**src/rtl/pred_update_sched.sv**
```systemverilog
// Commit-to-predictor update scheduler: takes up to two retiring outcomes per cycle
// and drains one per cycle. Optional single-entry bypass when built with PRED_UPD_BYPASS_EN.
module pred_update_sched #(
    parameter int QDEPTH = 8,
    parameter int QIDLEN = $clog2(QDEPTH),
    parameter int CNTLEN = 32
) (
    input  logic              clk,
    input  logic              reset,
    input  logic              commit_valid_0,
    input  logic              commit_valid_1,
    input  logic [31:0]       commit_pc_0,
    input  logic [31:0]       commit_pc_1,
    input  logic [2:0]        commit_type_0,
    input  logic [2:0]        commit_type_1,
    input  logic              commit_taken_0,
    input  logic              commit_taken_1,
    input  logic              commit_mistaken_0,
    input  logic              commit_mistaken_1,
    input  logic [31:0]       commit_target_0,
    input  logic [31:0]       commit_target_1,
    output logic              commit_ready,
    output logic              update_orien_en,
    output logic [31:0]       retire_pc,
    output logic              right_orien,
    output logic              branch_mistaken,
    output logic [31:0]       wrong_pc,
    output logic [31:0]       right_target,
    output logic [2:0]        ins_type_w,
    output logic [CNTLEN-1:0] mispred_cnt
);
    typedef struct packed {
        logic [31:0] pc;
        logic [2:0]  typ;
        logic        taken;
        logic        mistaken;
        logic [31:0] target;
    } entry_t;

    entry_t            mem [QDEPTH];
    logic [QIDLEN-1:0] head, tail, tail_p1;
    logic [QIDLEN:0]   occ, occ_next;
    entry_t            slot0, slot1, first, ent_a, src;
    logic              acc0, acc1, pop, byp, wr_a, wr_b, fire;

    assign slot0 = '{commit_pc_0, commit_type_0, commit_taken_0, commit_mistaken_0, commit_target_0};
    assign slot1 = '{commit_pc_1, commit_type_1, commit_taken_1, commit_mistaken_1, commit_target_1};

    // Room for a whole pair is required, so a single free slot still stalls commit.
    assign commit_ready = occ <= (QIDLEN+1)'(QDEPTH - 2);

    assign acc0  = commit_valid_0 && commit_ready && (commit_type_0 != 3'b000 || commit_mistaken_0);
    assign acc1  = commit_valid_0 && commit_valid_1 && commit_ready &&
                   (commit_type_1 != 3'b000 || commit_mistaken_1);
    assign first = acc0 ? slot0 : slot1;
    assign pop   = occ != '0;

`ifdef PRED_UPD_BYPASS_EN
    assign byp = (occ == '0) && (acc0 || acc1);
`else
    assign byp = 1'b0;
`endif

    // A bypassed oldest entry leaves at most slot 1 to be written into the queue.
    always_comb begin
        ent_a = first;
        wr_a  = 1'b0;
        wr_b  = 1'b0;
        if (byp) begin
            ent_a = slot1;
            wr_a  = acc0 && acc1;
        end else begin
            wr_a  = acc0 || acc1;
            wr_b  = acc0 && acc1;
        end
    end

    assign tail_p1  = tail + QIDLEN'(1);
    assign occ_next = occ + (QIDLEN+1)'(wr_a) + (QIDLEN+1)'(wr_b) - (QIDLEN+1)'(pop);
    assign fire     = pop || byp;
    assign src      = pop ? mem[head] : first;

    always_ff @(posedge clk) begin
        if (wr_a) mem[tail]    <= ent_a;
        if (wr_b) mem[tail_p1] <= slot1;
    end

    always_ff @(posedge clk) begin
        if (reset) begin
            head            <= '0;
            tail            <= '0;
            occ             <= '0;
            update_orien_en <= 1'b0;
            branch_mistaken <= 1'b0;
            retire_pc       <= '0;
            right_orien     <= 1'b0;
            wrong_pc        <= '0;
            right_target    <= '0;
            ins_type_w      <= '0;
            mispred_cnt     <= '0;
        end else begin
            if (pop) head <= head + QIDLEN'(1);
            tail            <= tail + QIDLEN'(wr_a) + QIDLEN'(wr_b);
            occ             <= occ_next;
            update_orien_en <= fire && (src.typ == 3'b101);
            branch_mistaken <= fire && src.mistaken;
            if (fire) begin
                retire_pc    <= src.pc;
                wrong_pc     <= src.pc;
                right_orien  <= src.taken;
                right_target <= src.target;
                ins_type_w   <= src.typ;
            end
            if (fire && src.mistaken && !(&mispred_cnt))
                mispred_cnt <= mispred_cnt + CNTLEN'(1);
        end
    end
endmodule

```
**config.mk**
```make
export PLATFORM = ihp-sg13g2
export DESIGN_NAME = pred_update_sched
export DESIGN_NICKNAME = d
export VERILOG_FILES = /design/src/rtl/pred_update_sched.sv
export SDC_FILE = /design/constraint.sdc
export NUM_CORES = 1
export LEC_CHECK = 0
export BUFFER_PORTS_ARGS = -buffer_cell sg13g2_buf_2
export CAP_MARGIN = 30
export CORE_UTILIZATION = 35
export CTS_CLUSTER_DIAMETER = 200
export CTS_CLUSTER_SIZE = 6
export DETAILED_ROUTE_END_ITERATION = 10
export HOLD_SLACK_MARGIN = 0.12
export PLACE_DENSITY = 0.6
export REMOVE_ABC_BUFFERS = 1
export SKIP_CTS_REPAIR_TIMING = 1
export SYNTH_ARGS = -nofsm -noshare
export SYNTH_HDL_FRONTEND = slang
export SYNTH_SLANG_ARGS = --single-unit
```
**constraint.sdc**
```tcl
create_clock -name clk -period 1.9 [get_ports clk]
set_input_delay 0.57 -clock clk [delete_from_list [all_inputs] [get_ports clk]]
set_output_delay 0.57 -clock clk [all_outputs]
set_load 0.03 [all_outputs]
```
======== Yosys cells after proc, flatten, opt, wreduce, memory -nomap -nowiden ========
Memories as Yosys holds them, arrays and structs flattened. A register that Yosys moved wholly into a read port is not among the register bits.
Cells that the tools add are included.
operators by class
  reductions and logical operators ........ 17
  add/subtract/negate cells ............... 8
  muxes and demuxes ....................... 8
  $lt $le $gt $ge ......................... 1
  eq/ne operators ......................... 1
operators with widths
  kind                   count
  $mux 69                2
  $add 32x1->32 const B  1
  $reduce_and 32->1      1
  $logic_and 1x1->1      9
  $add 4x1->4            2
  $add 3x1->3            2
  $add 3x1->3 const B    2
  $mux 3                 2
  $reduce_bool 3->1      2
  $le 4x3->1 const B     1
  $mux 1                 4
  $reduce_bool 4->1      1
  $sub 4x1->4            1
  $eq 3x3->1 const B     1
  $logic_or 1x1->1       3
  $logic_not 1->1        1
word-level totals
  memory bits (writable) .................. 552
  bits of input ports ..................... 142
  output and inout bits ................... 135
  register bits after elaboration ......... 112
  memories kept ........................... 1
  word-level logic and storage cells ...... 46
memories
  name  words  width  read ports  clocked after Yosys merged registers in  write ports  line  RTL
  mem   8      69     1           1                                        2            40    entry_t mem [QDEPTH];

======== Logic depth before layout (Yosys ltp) ========
Gate-level depths: netlist (run 1).
  depth after elaboration ................. 7
  depth in mapped cells ................... 12
  depth with buffers taken out ............ 5

======== Least setup slack after synthesis (run 1) ========
OpenSTA, ideal clock, no wires.
  kind .................................... input port to flip-flop
  start point ............................. input port commit_type_1[0]
  end point ............................... memory mem[4][58] (netlist name)
  data required time ...................... 1,774 ps
  buffers on the path ..................... 7
  library setup time ...................... 126 ps
  setup slack ............................. 131 ps
  data arrival time ....................... 1,643 ps
  stages .................................. 12
  path through ............................ buf_4 -> nor4_2 -> buf_4 -> o21ai_1 -> buf_4 -> and3_1 -> buf_2 -> or2_1 -> buf_4 -> buf_8 -> buf_8 -> o21ai_1
RTL lines
  item             line  RTL
  start, declared  15    input logic [2:0] commit_type_1,
  end, declared    40

==> metrics.md, run 1 <==
| Metric | Value |
|---|---|
| Buf+Inv Stages, Crit Path | 5 |
| Number of buffers created by CTS | 129 |
| Vias per cell | about 6 |
| Placer Congestion | a little over 0.5 |
| Die Y | 462 um |
| Latest clock arrival within the worst-skew pair | approximately 370 ps |
| Max VDD drop | about 0.020 V |
| Simple-gate share of the synthesized area | around an eighth |
| Final WS setup | 43.6 ps |
| Max-fanout violation count | 1 |
| GR Overflow Total | 0 |
| Status | finished with violations |
| Clk Tree Root Cell | buf_16 |
| Final net count | around 4700 |
| Vias in the first global route | 29000 |
| Final hold slack | 276 ps |
| Tcrit/Tclk final | a little over nine tenths |
| Final hold violations | 0 |
| Die Footprint | around 0.21 mm2 |
| Multiplexer share of the synthesized area | approximately 13% |
| IO Port Bufs | between 200 and 300 |
| Setup TNS | 0 ps |
| Max H-tree Level | 4 |
| CP delay by family, top | buffers and inverters |
| Fmax | 539 MHz |
| First-pass GRT wire length | about 230 mm |
| Initial Util | between 30% and 40% |
| Initial antenna violation count | 0 |
| Crit start category | input pin |
| Mapped Avg Cell Area | between 15 and 20 um2 |
| Largest family of logic cells by synthesized area | compound AO/OA/AOI/OAI gates |
| CP max-delay cell | nor4_2 |
| Largest net degree at the start of global routing | 17 |
| Relative slew slack | roughly four fifths |
| Post-route antenna net violation count | 0 |
| Gr usage total | under 10% |
| Metal4 wire length | between 4 and 5 mm |
| Required @ worst endpoint | between 2000 and 2500 ps |
| Clock Sinks | about 670 |
| Core Area | roughly 0.18 mm2 |
| CP most frequent cell | o21ai_1 |
| Worst path cell trace | buf_2, nor4_2, buf_16, o21ai_1, buf_8, and3_1, or2_1, buf_4, buf_1, o21ai_1 |
| PwrDens | about 580 mW/mm2 |
| DRC errors left | 0 |
| Synth Instances | between 3000 and 4000 |
| Crit Path Class | input pin to flop |
| Max-cap violations | 0 |
| DR top layer | Metal5 |
| Synth Warn # | 1 |
| Final setup vio count | 0 |
| Ratio of cells with drive above 1 in the final layout | approximately 17% |
| Crit end category | flop |
| Power Total | 0.0463 W |
| DP Worst Slack | -496 ps |
| Worst EP arrival | 2070 ps |
| Metal3 wire len | between 70 and 80 mm |
| Hold crit path type | flop to flop |
| Tap cells | 0 |
| Slew of the pin with the lowest slew margin | around 530 ps |
| Unrepaired setup endpoints after global routing | true |
| Pre-antenna DRT Iters | 4 |
| Rows | 112 |
| Pins Over Slew Limit | 0 |
| Seq cells post-synth | between 600 and 700 |
| WL Metal2 | around 77 mm |
| CTS tree | built |
| XOR/XNOR Fraction of Synth Area | less than 1% |
| Synthesized area | 0.0637 mm2 |
| First DRT Iteration DRCs | between 1500 and 2000 |
| Clock period minus final worst setup slack | approximately 1900 ps |
| WL per Instance | roughly 33 um |
| Clk_skew | 12.7 ps |
| CTS Buffer Depth | 3 |
| Post-DP HPWL | roughly 120 mm |
| Crit Path Max Fanout | 8 |
| Post-synthesis sequential area ratio | approximately half |
| Die W | 462 um |
| I/O pin count | between 200 and 300 |
| Clk slew on worst S/H paths | roughly 20 ps |
| Via count | ~28000 |
| Area grow syn2layout | 25.2% |
| Aggregate routed wire length | between 150 and 200 mm |
| Post-synth cell types | 35 |
| Failing checks | fanout limit |
| Slowest Stage Delay on Critical Path | 390 ps |
| Compound-gate portion of the synthesized area | around 14% |
| Pleak | 6870 nW |
[where the power goes]
part | internal, W | total, W | switching, W
registers | 0.0241 | 0.0255 | 0.00140
clock network | 0.00983 | 0.0146 | 0.00473
logic | 0.00307 | 0.00620 | 0.00313
[placed cells by master (no fill, tap or decap), types with 11 or more instances in the layout]
cell and instances:
a21oi_1 21, a221oi_1 123, a22oi_1 421, and2_1 11
buf_1 211, buf_16 151, buf_2 377, buf_4 69
buf_8 144, dfrbpq_1 667, inv_1 285, mux2_1 158
mux4_1 138, nand2_1 442, nand3_1 51, nor2_1 164
nor2b_1 87, nor3_1 87, nor4_1 15, o21ai_1 233
or3_1 13, tiehi 667
[synthesized netlist by cell type (all sizes together)]
cell type / instances / share of area [%]
tiehi: 1 / 0.011
mux2: 158 / 4.5
buf: 492 / 7.8
a221oi: 123 / 2.8
nor2: 167 / 1.9
nor3: 96 / 1.5
and3: 8 / 0.16
xor2: 4 / 0.091
or2: 3 / 0.043
and2: 11 / 0.16
nand2b: 9 / 0.14
a22oi: 421 / 7.2
nor2b: 87 / 1.2
nor4: 21 / 0.46
nand3b: 3 / 0.060
nand4: 9 / 0.15
inv: 284 / 2.4
o21ai: 233 / 3.3
a21oi: 24 / 0.37
xnor2: 2 / 0.046
or4: 4 / 0.091
nand3: 51 / 0.73
mux4: 138 / 8.3
nand2: 443 / 5.1
dfrbpq: 667 / 51
or3: 13 / 0.26
[final timing paths]
check,startpoint,end,slack (ps),depth (start not counted)
setup reg to reg,mispred_cnt[15],mispred_cnt[29],210,5
setup / recovery,commit_type_1[1],mem[4][49],40,10
hold reg to reg,mem[7][51],mem[7][51],280,2
hold / removal,mem[7][51],mem[7][51],280,2
[state kept, by name, indices dropped and copies added, names as in the netlist, named ones only]
register         count
right_target        32
wrong_pc            32
occ                  4
mem                552
right_orien          1
update_orien_en      1
mispred_cnt         32
head                 3
tail                 3
branch_mistaken      1
ins_type_w           3
[cell type report]
| class | instances | area (um2) |
|---|---|---|
| diodes | 1 | 5.44 |
| clock buffers | 129 | 5850 |
| clock inverters | 2 | 16.3 |
| fillers | 10500 | 101000 |
| inverters | 284 | 1550 |
| multi-input cells | 2028 | 24500 |
| flip-flops and latches | 667 | 32700 |
| tie cells | 667 | 4840 |
| repair buffers | 823 | 10300 |
[tightest hold or removal path: stages, from the launching register on]
cell	delay, ps
dfrbpq_1	170
nand2_1	30
nand2_1	40
[through the flow]
stage	utilization [%]	area [um2]	std cells
after global routing	44.2	79800	4600
after CTS	44.2	79700	4596
final	44.2	79800	4601
after floorplan	-	63600	3646
after global placement	40.9	73900	4462
after detailed placement	40.9	73900	4465
[metal layers]
| layer | global-route usage (%) | vias up |
|---|---|---|
| Metal1 | - | 14500 |
| Metal4 | 0.176 | 4 |
| Metal2 | 21.3 | 13000 |
| Metal5 | 0.0473 | - |
| Metal3 | 15.3 | 634 |
[cell families (layout without fill, tap and decap cells)]
group / Yosys count / in the layout
buffers and inverters: 776 / 1238
flip-flops: 667 / 667
AO/OA/AOI/OAI: 801 / 801
XOR/XNOR: 6 / 6
multiplexers: 296 / 296
other: 1 / 668
AND/OR/NAND/NOR: 925 / 925
No activity file was read; power rests on OpenSTA's default activity.
==> inputs of run 2 (changes only) <==
--- a/config.mk
+++ b/config.mk
@@ -7,12 +7,13 @@
 export LEC_CHECK = 0
 export BUFFER_PORTS_ARGS = -buffer_cell sg13g2_buf_2
 export CAP_MARGIN = 30
+export CORE_MARGIN = 22
 export CORE_UTILIZATION = 35
 export CTS_CLUSTER_DIAMETER = 200
 export CTS_CLUSTER_SIZE = 6
 export DETAILED_ROUTE_END_ITERATION = 10
+export GPL_TIMING_DRIVEN = 0
 export HOLD_SLACK_MARGIN = 0.12
-export PLACE_DENSITY = 0.6
 export REMOVE_ABC_BUFFERS = 1
 export SKIP_CTS_REPAIR_TIMING = 1
 export SYNTH_ARGS = -nofsm -noshare
==> run 2 against run 1 <==
  * The flow finishes with violations (fanout limit, setup timing)
  * First-iteration DRC count increased by 41%
  * Via count increased by 4.9%
  * Cell area shrank 2.9%
  * Count of clock-buffer cells in the layout did not move
  * Critical path type unchanged
==> metrics.md, run 2 (same netlist as run 1, synthesis figures left out) <==
| Metric | Value |
|---|---|
| Biggest register | mem |
| I/O pin count | 277 (unchanged) |
| Metal3 wire len | 90.3 mm (+27%) |
| CTS Buffer Depth | 3 (unchanged) |
| Power Total | 0.0464 W (+0.20%) |
| Post-route antenna net violation count | 0 (unchanged) |
| Clock Sinks | 667 (unchanged) |
| DRC errors left | 0 (unchanged) |
| WL per Instance | 42.0 um (+26%) |
| Area grow syn2layout | 21.5% |
| Final Non-Filler Cells | 4512 (-1.9%) |
| Rows | 112 (unchanged) |
| Via count | 29500 (+4.9%) |
| Initial Util | 35.3% (unchanged) |
| Pre-antenna DRT Iters | 5 (+1) |
| Crit Path Max Fanout | 8 (unchanged) |
| # fillers | 10600 (+1.0%) |
| Slew of the pin with the lowest slew margin | 572 ps (+44.0 ps) |
| Ratio of cells with drive above 1 in the final layout | 16.0% (-0.65 points) |
| First-pass GRT wire length | 261 mm (+16%) |
| Tcrit/Tclk final | 105% (+7.4 points) |
| IO Port Bufs | 276 (unchanged) |
| Number of buffers created by CTS | 129 (unchanged) |
| Pleak | 6950 nW (+1.2%) |
| Commonest non-fill, non-tap cell in the layout | tiehi |
| Post-DP HPWL | 142 mm (+20%) |
| Max H-tree Level | 4 (unchanged) |
| Max-cap violations | 0 (unchanged) |
| Worst Setup SP | commit_mistaken_1 |
| Core Area | 0.180 mm2 (unchanged) |
| Most frequent cells in the layout | 667 x tiehi, 666 x dfrbpq_1, 442 x nand2_1 |
| Crit Path Class | input pin to flop |
| Failing checks | fanout limit, setup timing |
| Max VDD drop | 0.00996 V (-51%) |
| Crit start category | input pin |
| PwrDens | 599 mW/mm2 (+3.2%) |
| Max reg flops | 552 (unchanged) |
| Vias per cell | 6.54 (+7.0%) |
| Crit end category | flop |
| Placer Congestion | 0.525 (+3.2%) |
| Die Footprint | 0.222 mm2 (+3.9%) |
| WL Metal2 | 87.4 mm (+13%) |
| Clock period minus final worst setup slack | 2000 ps (+140 ps) |
| Gr usage total | 10.7% (+1.6 points) |
| GR Overflow Total | 0 (unchanged) |
| Final setup vio count | 144 (+144) |
| Vias in the first global route | 29200 (+0.51%) |
| Status | finished with violations |
| Latest clock arrival within the worst-skew pair | 360 ps (about the same) |
| Pins Over Slew Limit | 0 (unchanged) |
| Clk Tree Root Cell | buf_16 |
| Metal4 wire length | 11.0 mm (+130%) |
| Largest net degree at the start of global routing | 17 (unchanged) |
| Tap cells | 0 (unchanged) |
| Final hold violations | 0 (unchanged) |
| Hold crit path type | flop to flop |
| First DRT Iteration DRCs | 2193 (+41%) |
| Initial antenna violation count | 1 (+1) |
| Final core occ | 42.9% (-1.3 points) |
| Clk_skew | 10.4 ps (-2.26 ps) |
| Unrepaired setup endpoints after global routing | true |
| Die Y | 471 um (+1.9%) |
| Aggregate routed wire length | 189 mm (+24%) |
| Hold_sp | mem[5][46] |
| Worst EP arrival | 2220 ps (+150 ps) |
| Placed insts | 4345 (-2.7%) |
| Required @ worst endpoint | 2120 ps (about the same) |
| Clk slew on worst S/H paths | 20 ps (about the same) |
| Fmax | 501 MHz (-7.0%) |
| R2r startpoint | tail[1] |
| Max-fanout violation count | 1 (unchanged) |
| CTS tree | built |
| Die W | 471 um (+1.9%) |
| Final net count | 4653 (-1.9%) |
| DP Worst Slack | -1630 ps (-1130 ps) |
| Final WS setup | -96.0 ps (-140 ps) |
| Relative slew slack | 77.2% (-1.8 points) |
[run 2: layout make-up]
class | instances | area, um2 | share of cell area [%]
multi-input cells | 2028 | 24600 | 31.8
tie cells | 667 | 4840 | 6.25
flip-flops and latches | 667 | 32700 | 42.2
diodes | 1 | 5.44 | 0.00703
repair buffers | 734 | 7920 | 10.2
clock buffers | 129 | 5850 | 7.55
clock inverters | 2 | 16.3 | 0.0211
inverters | 284 | 1550 | 2.00
[run 2: layer usage]
metal | vias to the layer above | share of wire, % | GRT usage (%)
Metal1 | 14300 | - | -
Metal5 | - | 0.35 | 0.103
Metal4 | 44 | 5.8 | 0.584
Metal2 | 13900 | 46 | 23.9
Metal3 | 1222 | 48 | 18.7
[run 2: per-stage QoR]
stage	hold slack [ps]	cell area, um2	TNS (ps)
5_1_grt	290	77500	-4560
3_5_place_dp	274	69200	-623620
2_1_floorplan	260	63600	-915220
4_1_cts	279	75000	-427890
6_report	278	77500	-4990
3_3_place_gp	270	66100	-2693410
[run 2: worst max-delay path, cell delays in order]
cell and delay, ps:
buf_2 90, buf_2 140, nor4_2 210, buf_1 130, buf_1 90, nor4_2 60
buf_8 100, a22oi_1 90, buf_2 150, buf_4 170, buf_8 120, buf_4 140
a22oi_1 90, o21ai_1 50
[run 2: where the power goes]
part,total (W),switching [W],internal [W]
logic,0.00632,0.00340,0.00293
clock network,0.0146,0.00480,0.00983
registers,0.0254,0.00131,0.0241
[run 2: path summary, 6_finish.rpt]
path                      to  slack (ps)  cells after the start
hold reg to reg   mem[5][46]         280                      2
setup / recovery   mem[6][7]        -100                     14
hold / removal    mem[5][46]         280                      2
setup reg to reg   mem[1][4]          30                      8
==> inputs of run 3 (changes only) <==
--- a/config.mk
+++ b/config.mk
@@ -12,7 +12,7 @@
 export CTS_CLUSTER_DIAMETER = 200
 export CTS_CLUSTER_SIZE = 6
 export DETAILED_ROUTE_END_ITERATION = 10
-export GPL_TIMING_DRIVEN = 0
+export GPL_TIMING_DRIVEN = 1
 export HOLD_SLACK_MARGIN = 0.12
 export REMOVE_ABC_BUFFERS = 1
 export SKIP_CTS_REPAIR_TIMING = 1
==> run 3 against run 2 <==
  * The flow finishes with violations (fanout limit)
  * Register-to-register slack better by 100 ps
  * Sequential share of layout area is 1.2 points lower
  * Setup slack better by 170 ps
  * Largest power group unchanged
==> metrics.md, run 3 (same netlist as run 1, synthesis figures left out) <==
| Metric | Value |
|---|---|
| Buf+Inv Stages, Crit Path | 5 (-4) |
| Int Pwr | 0.0370 W (+0.39%) |
| CTS Buffer Depth | 3 (unchanged) |
| Biggest register | mem |
| Worst EP arrival | 2080 ps (-140 ps) |
| Final Non-Filler Cells | 4621 (+2.4%) |
| Vias in the first global route | 29200 (+0.20%) |
| Fmax | 546 MHz (+9.0%) |
| Ratio of cells with drive above 1 in the final layout | 16.4% (+0.42 points) |
| Clk_skew | 79.9 ps (+69.4 ps) |
| First DRT Iteration DRCs | 1650 (-25%) |
| Initial antenna violation count | 0 (-1) |
| Final setup vio count | 0 (-100%) |
| Worst path cell trace | buf_2, nor4_2, buf_1, nor3_2, a22oi_1, buf_8, buf_8, buf_1, nand2_1, nand2_1 |
| Final hold violations | 0 (unchanged) |
| Combinational share of power | 13.6% (about the same) |
| Seq pwr share | 55.1% (+0.3 points) |
| Max H-tree Level | 4 (unchanged) |
| Die W | 471 um (unchanged) |
| GR Overflow Total | 0 (unchanged) |
| Slowest Stage Delay on Critical Path | 260 ps (+50 ps) |
| IO Port Bufs | 276 (unchanged) |
| Pre-antenna DRT Iters | 5 (unchanged) |
| DRC errors left | 0 (unchanged) |
| Largest net degree at the start of global routing | 17 (unchanged) |
| Placed insts | 4489 (+3.3%) |
| Pleak | 6850 nW (-1.5%) |
| Max-fanout violation count | 1 (unchanged) |
| Relative slew slack | 81.2% (+4.0 points) |
| Crit Path Class | input pin to flop |
| Max VDD drop | 0.0163 V (+64%) |
| Core Area | 0.180 mm2 (unchanged) |
| Metal3 wire len | 73.3 mm (-19%) |
| Unrepaired setup endpoints after global routing | false |
| Placer Congestion | 0.525 (unchanged) |
| DP Worst Slack | -301 ps (+1330 ps) |
| WL Metal2 | 78.4 mm (-10%) |
| Tcrit/Tclk final | 96.3% (-8.7 points) |
| Final WS setup | 69.5 ps (+165 ps) |
| Post-route antenna net violation count | 0 (unchanged) |
| CTS tree | built |
| Share of power burned in the clock network | 31.4% (-0.2 points) |
| Vias per cell | 6.15 (-6.0%) |
| Switching power | 0.00933 W (-1.9%) |
| Crit Path Max Fanout | 8 (unchanged) |
| Area grow syn2layout | 25.1% |
| Clk slew on worst S/H paths | 20 ps (about the same) |
| Final net count | 4762 (+2.3%) |
| Crit start category | input pin |
| Clock Sinks | 667 (unchanged) |
| Max reg flops | 552 (unchanged) |
| Die Y | 471 um (unchanged) |
| Required @ worst endpoint | 2150 ps (+30 ps) |
| Rows | 112 (unchanged) |
| Most frequent cells in the layout | 667 x dfrbpq_1, 667 x tiehi, 442 x nand2_1 |
| PwrDens | 581 mW/mm2 (-3.0%) |
| Gr usage total | 9.01% (-1.7 points) |
| WL per Instance | 34.0 um (-19%) |
| # fillers | 10600 (-0.48%) |
| Via count | 28400 (-3.7%) |
| Max-cap violations | 0 (unchanged) |
| Metal4 wire length | 5.32 mm (-52%) |
| I/O pin count | 277 (unchanged) |
| CP delay by family, top | buffers and inverters |
| Failing checks | fanout limit |
| Clk Tree Root Cell | buf_16 |
| Aggregate routed wire length | 157 mm (-17%) |
| Post-DP HPWL | 123 mm (-14%) |
| Slew of the pin with the lowest slew margin | 472 ps (-99.7 ps) |
| Tap cells | 0 (unchanged) |
| Initial Util | 35.3% (unchanged) |
| Final hold slack | 278 ps (+0.0500 ps) |
| Hold crit path type | flop to flop |
| Crit end category | flop |
| Number of buffers created by CTS | 129 (unchanged) |
| Pins Over Slew Limit | 0 (unchanged) |
| Clock period minus final worst setup slack | 1830 ps (-165 ps) |
| Die Footprint | 0.222 mm2 (unchanged) |
| First-pass GRT wire length | 231 mm (-12%) |
| Latest clock arrival within the worst-skew pair | 410 ps (+50 ps) |
| CP max-delay cell | nor4_2 |
| Status | finished with violations |
| Switch share | 20.1% (-0.37 points) |
[run 3: cell count changes in the layout (fill, tap and decap cells not counted), moves of 4 or more]
cell	previous run	this run
buf_1	184	238
buf_8	69	120
buf_16	130	151
buf_2	378	363
nor2_1	159	164
nor2_2	8	3
nor4_1	11	15
nor4_2	10	6
[run 3: stage by stage]
| stage | setup TNS [ps] | area (um2) | power (W) | util (%) |
|---|---|---|---|---|
| floorplan | -915220 | 63600 | 0.0295 | - |
| global placement | -59660 | 73900 | 0.0317 | 40.9 |
| detailed placement | -58580 | 73900 | 0.0319 | 40.9 |
| CTS | 0 | 79800 | 0.0464 | 44.2 |
| global route | 0 | 79800 | 0.0480 | 44.2 |
| finish | 0 | 79800 | 0.0463 | 44.2 |
[run 3: power by group through the flow]
stage	logic [W]	registers, W	clock network, W
after floorplan	0.00403	0.0255	0
after global placement	0.00609	0.0256	0
after detailed placement	0.00624	0.0257	0
after CTS	0.00628	0.0255	0.0146
after global routing	0.00693	0.0258	0.0152
final	0.00628	0.0255	0.0145
[run 3: area by class of cell]
cell class / instances / area, um2 / area share (%)
diodes: 1 / 5.44 / 0.00682
clock buffers: 129 / 5850 / 7.34
clock inverters: 2 / 16.3 / 0.0205
inverters: 284 / 1550 / 1.94
multi-input cells: 2028 / 24500 / 30.8
flip-flops and latches: 667 / 32700 / 41.0
tie cells: 667 / 4840 / 6.07
repair buffers: 843 / 10300 / 12.9
[run 3: worst paths after layout]
check              startpoint         end  slack (ps)  cells after the start
max          commit_type_1[0]  mem[7][37]          70                     10
min                mem[7][46]  mem[7][46]         280                      2
max reg2reg            occ[3]  mem[0][22]         130                      9
min reg2reg        mem[7][46]  mem[7][46]         280                      2
[run 3: per-layer routing]
layer,vias up,share of wire (%),global-route usage [%]
Metal1,14500,-,-
Metal4,24,3.4,0.170
Metal2,13100,50,21.0
Metal3,767,47,15.4
Metal5,-,0.13,0
[run 3: worst reg2reg max path, stage delays in order, from the launching register on]
cell and delay, ps:
dfrbpq_1 240, nand2b_2 180, buf_4 120, nor3_1 190, buf_2 160, and2_1 240
buf_4 220, buf_1 120, a22oi_1 100, o21ai_1 70
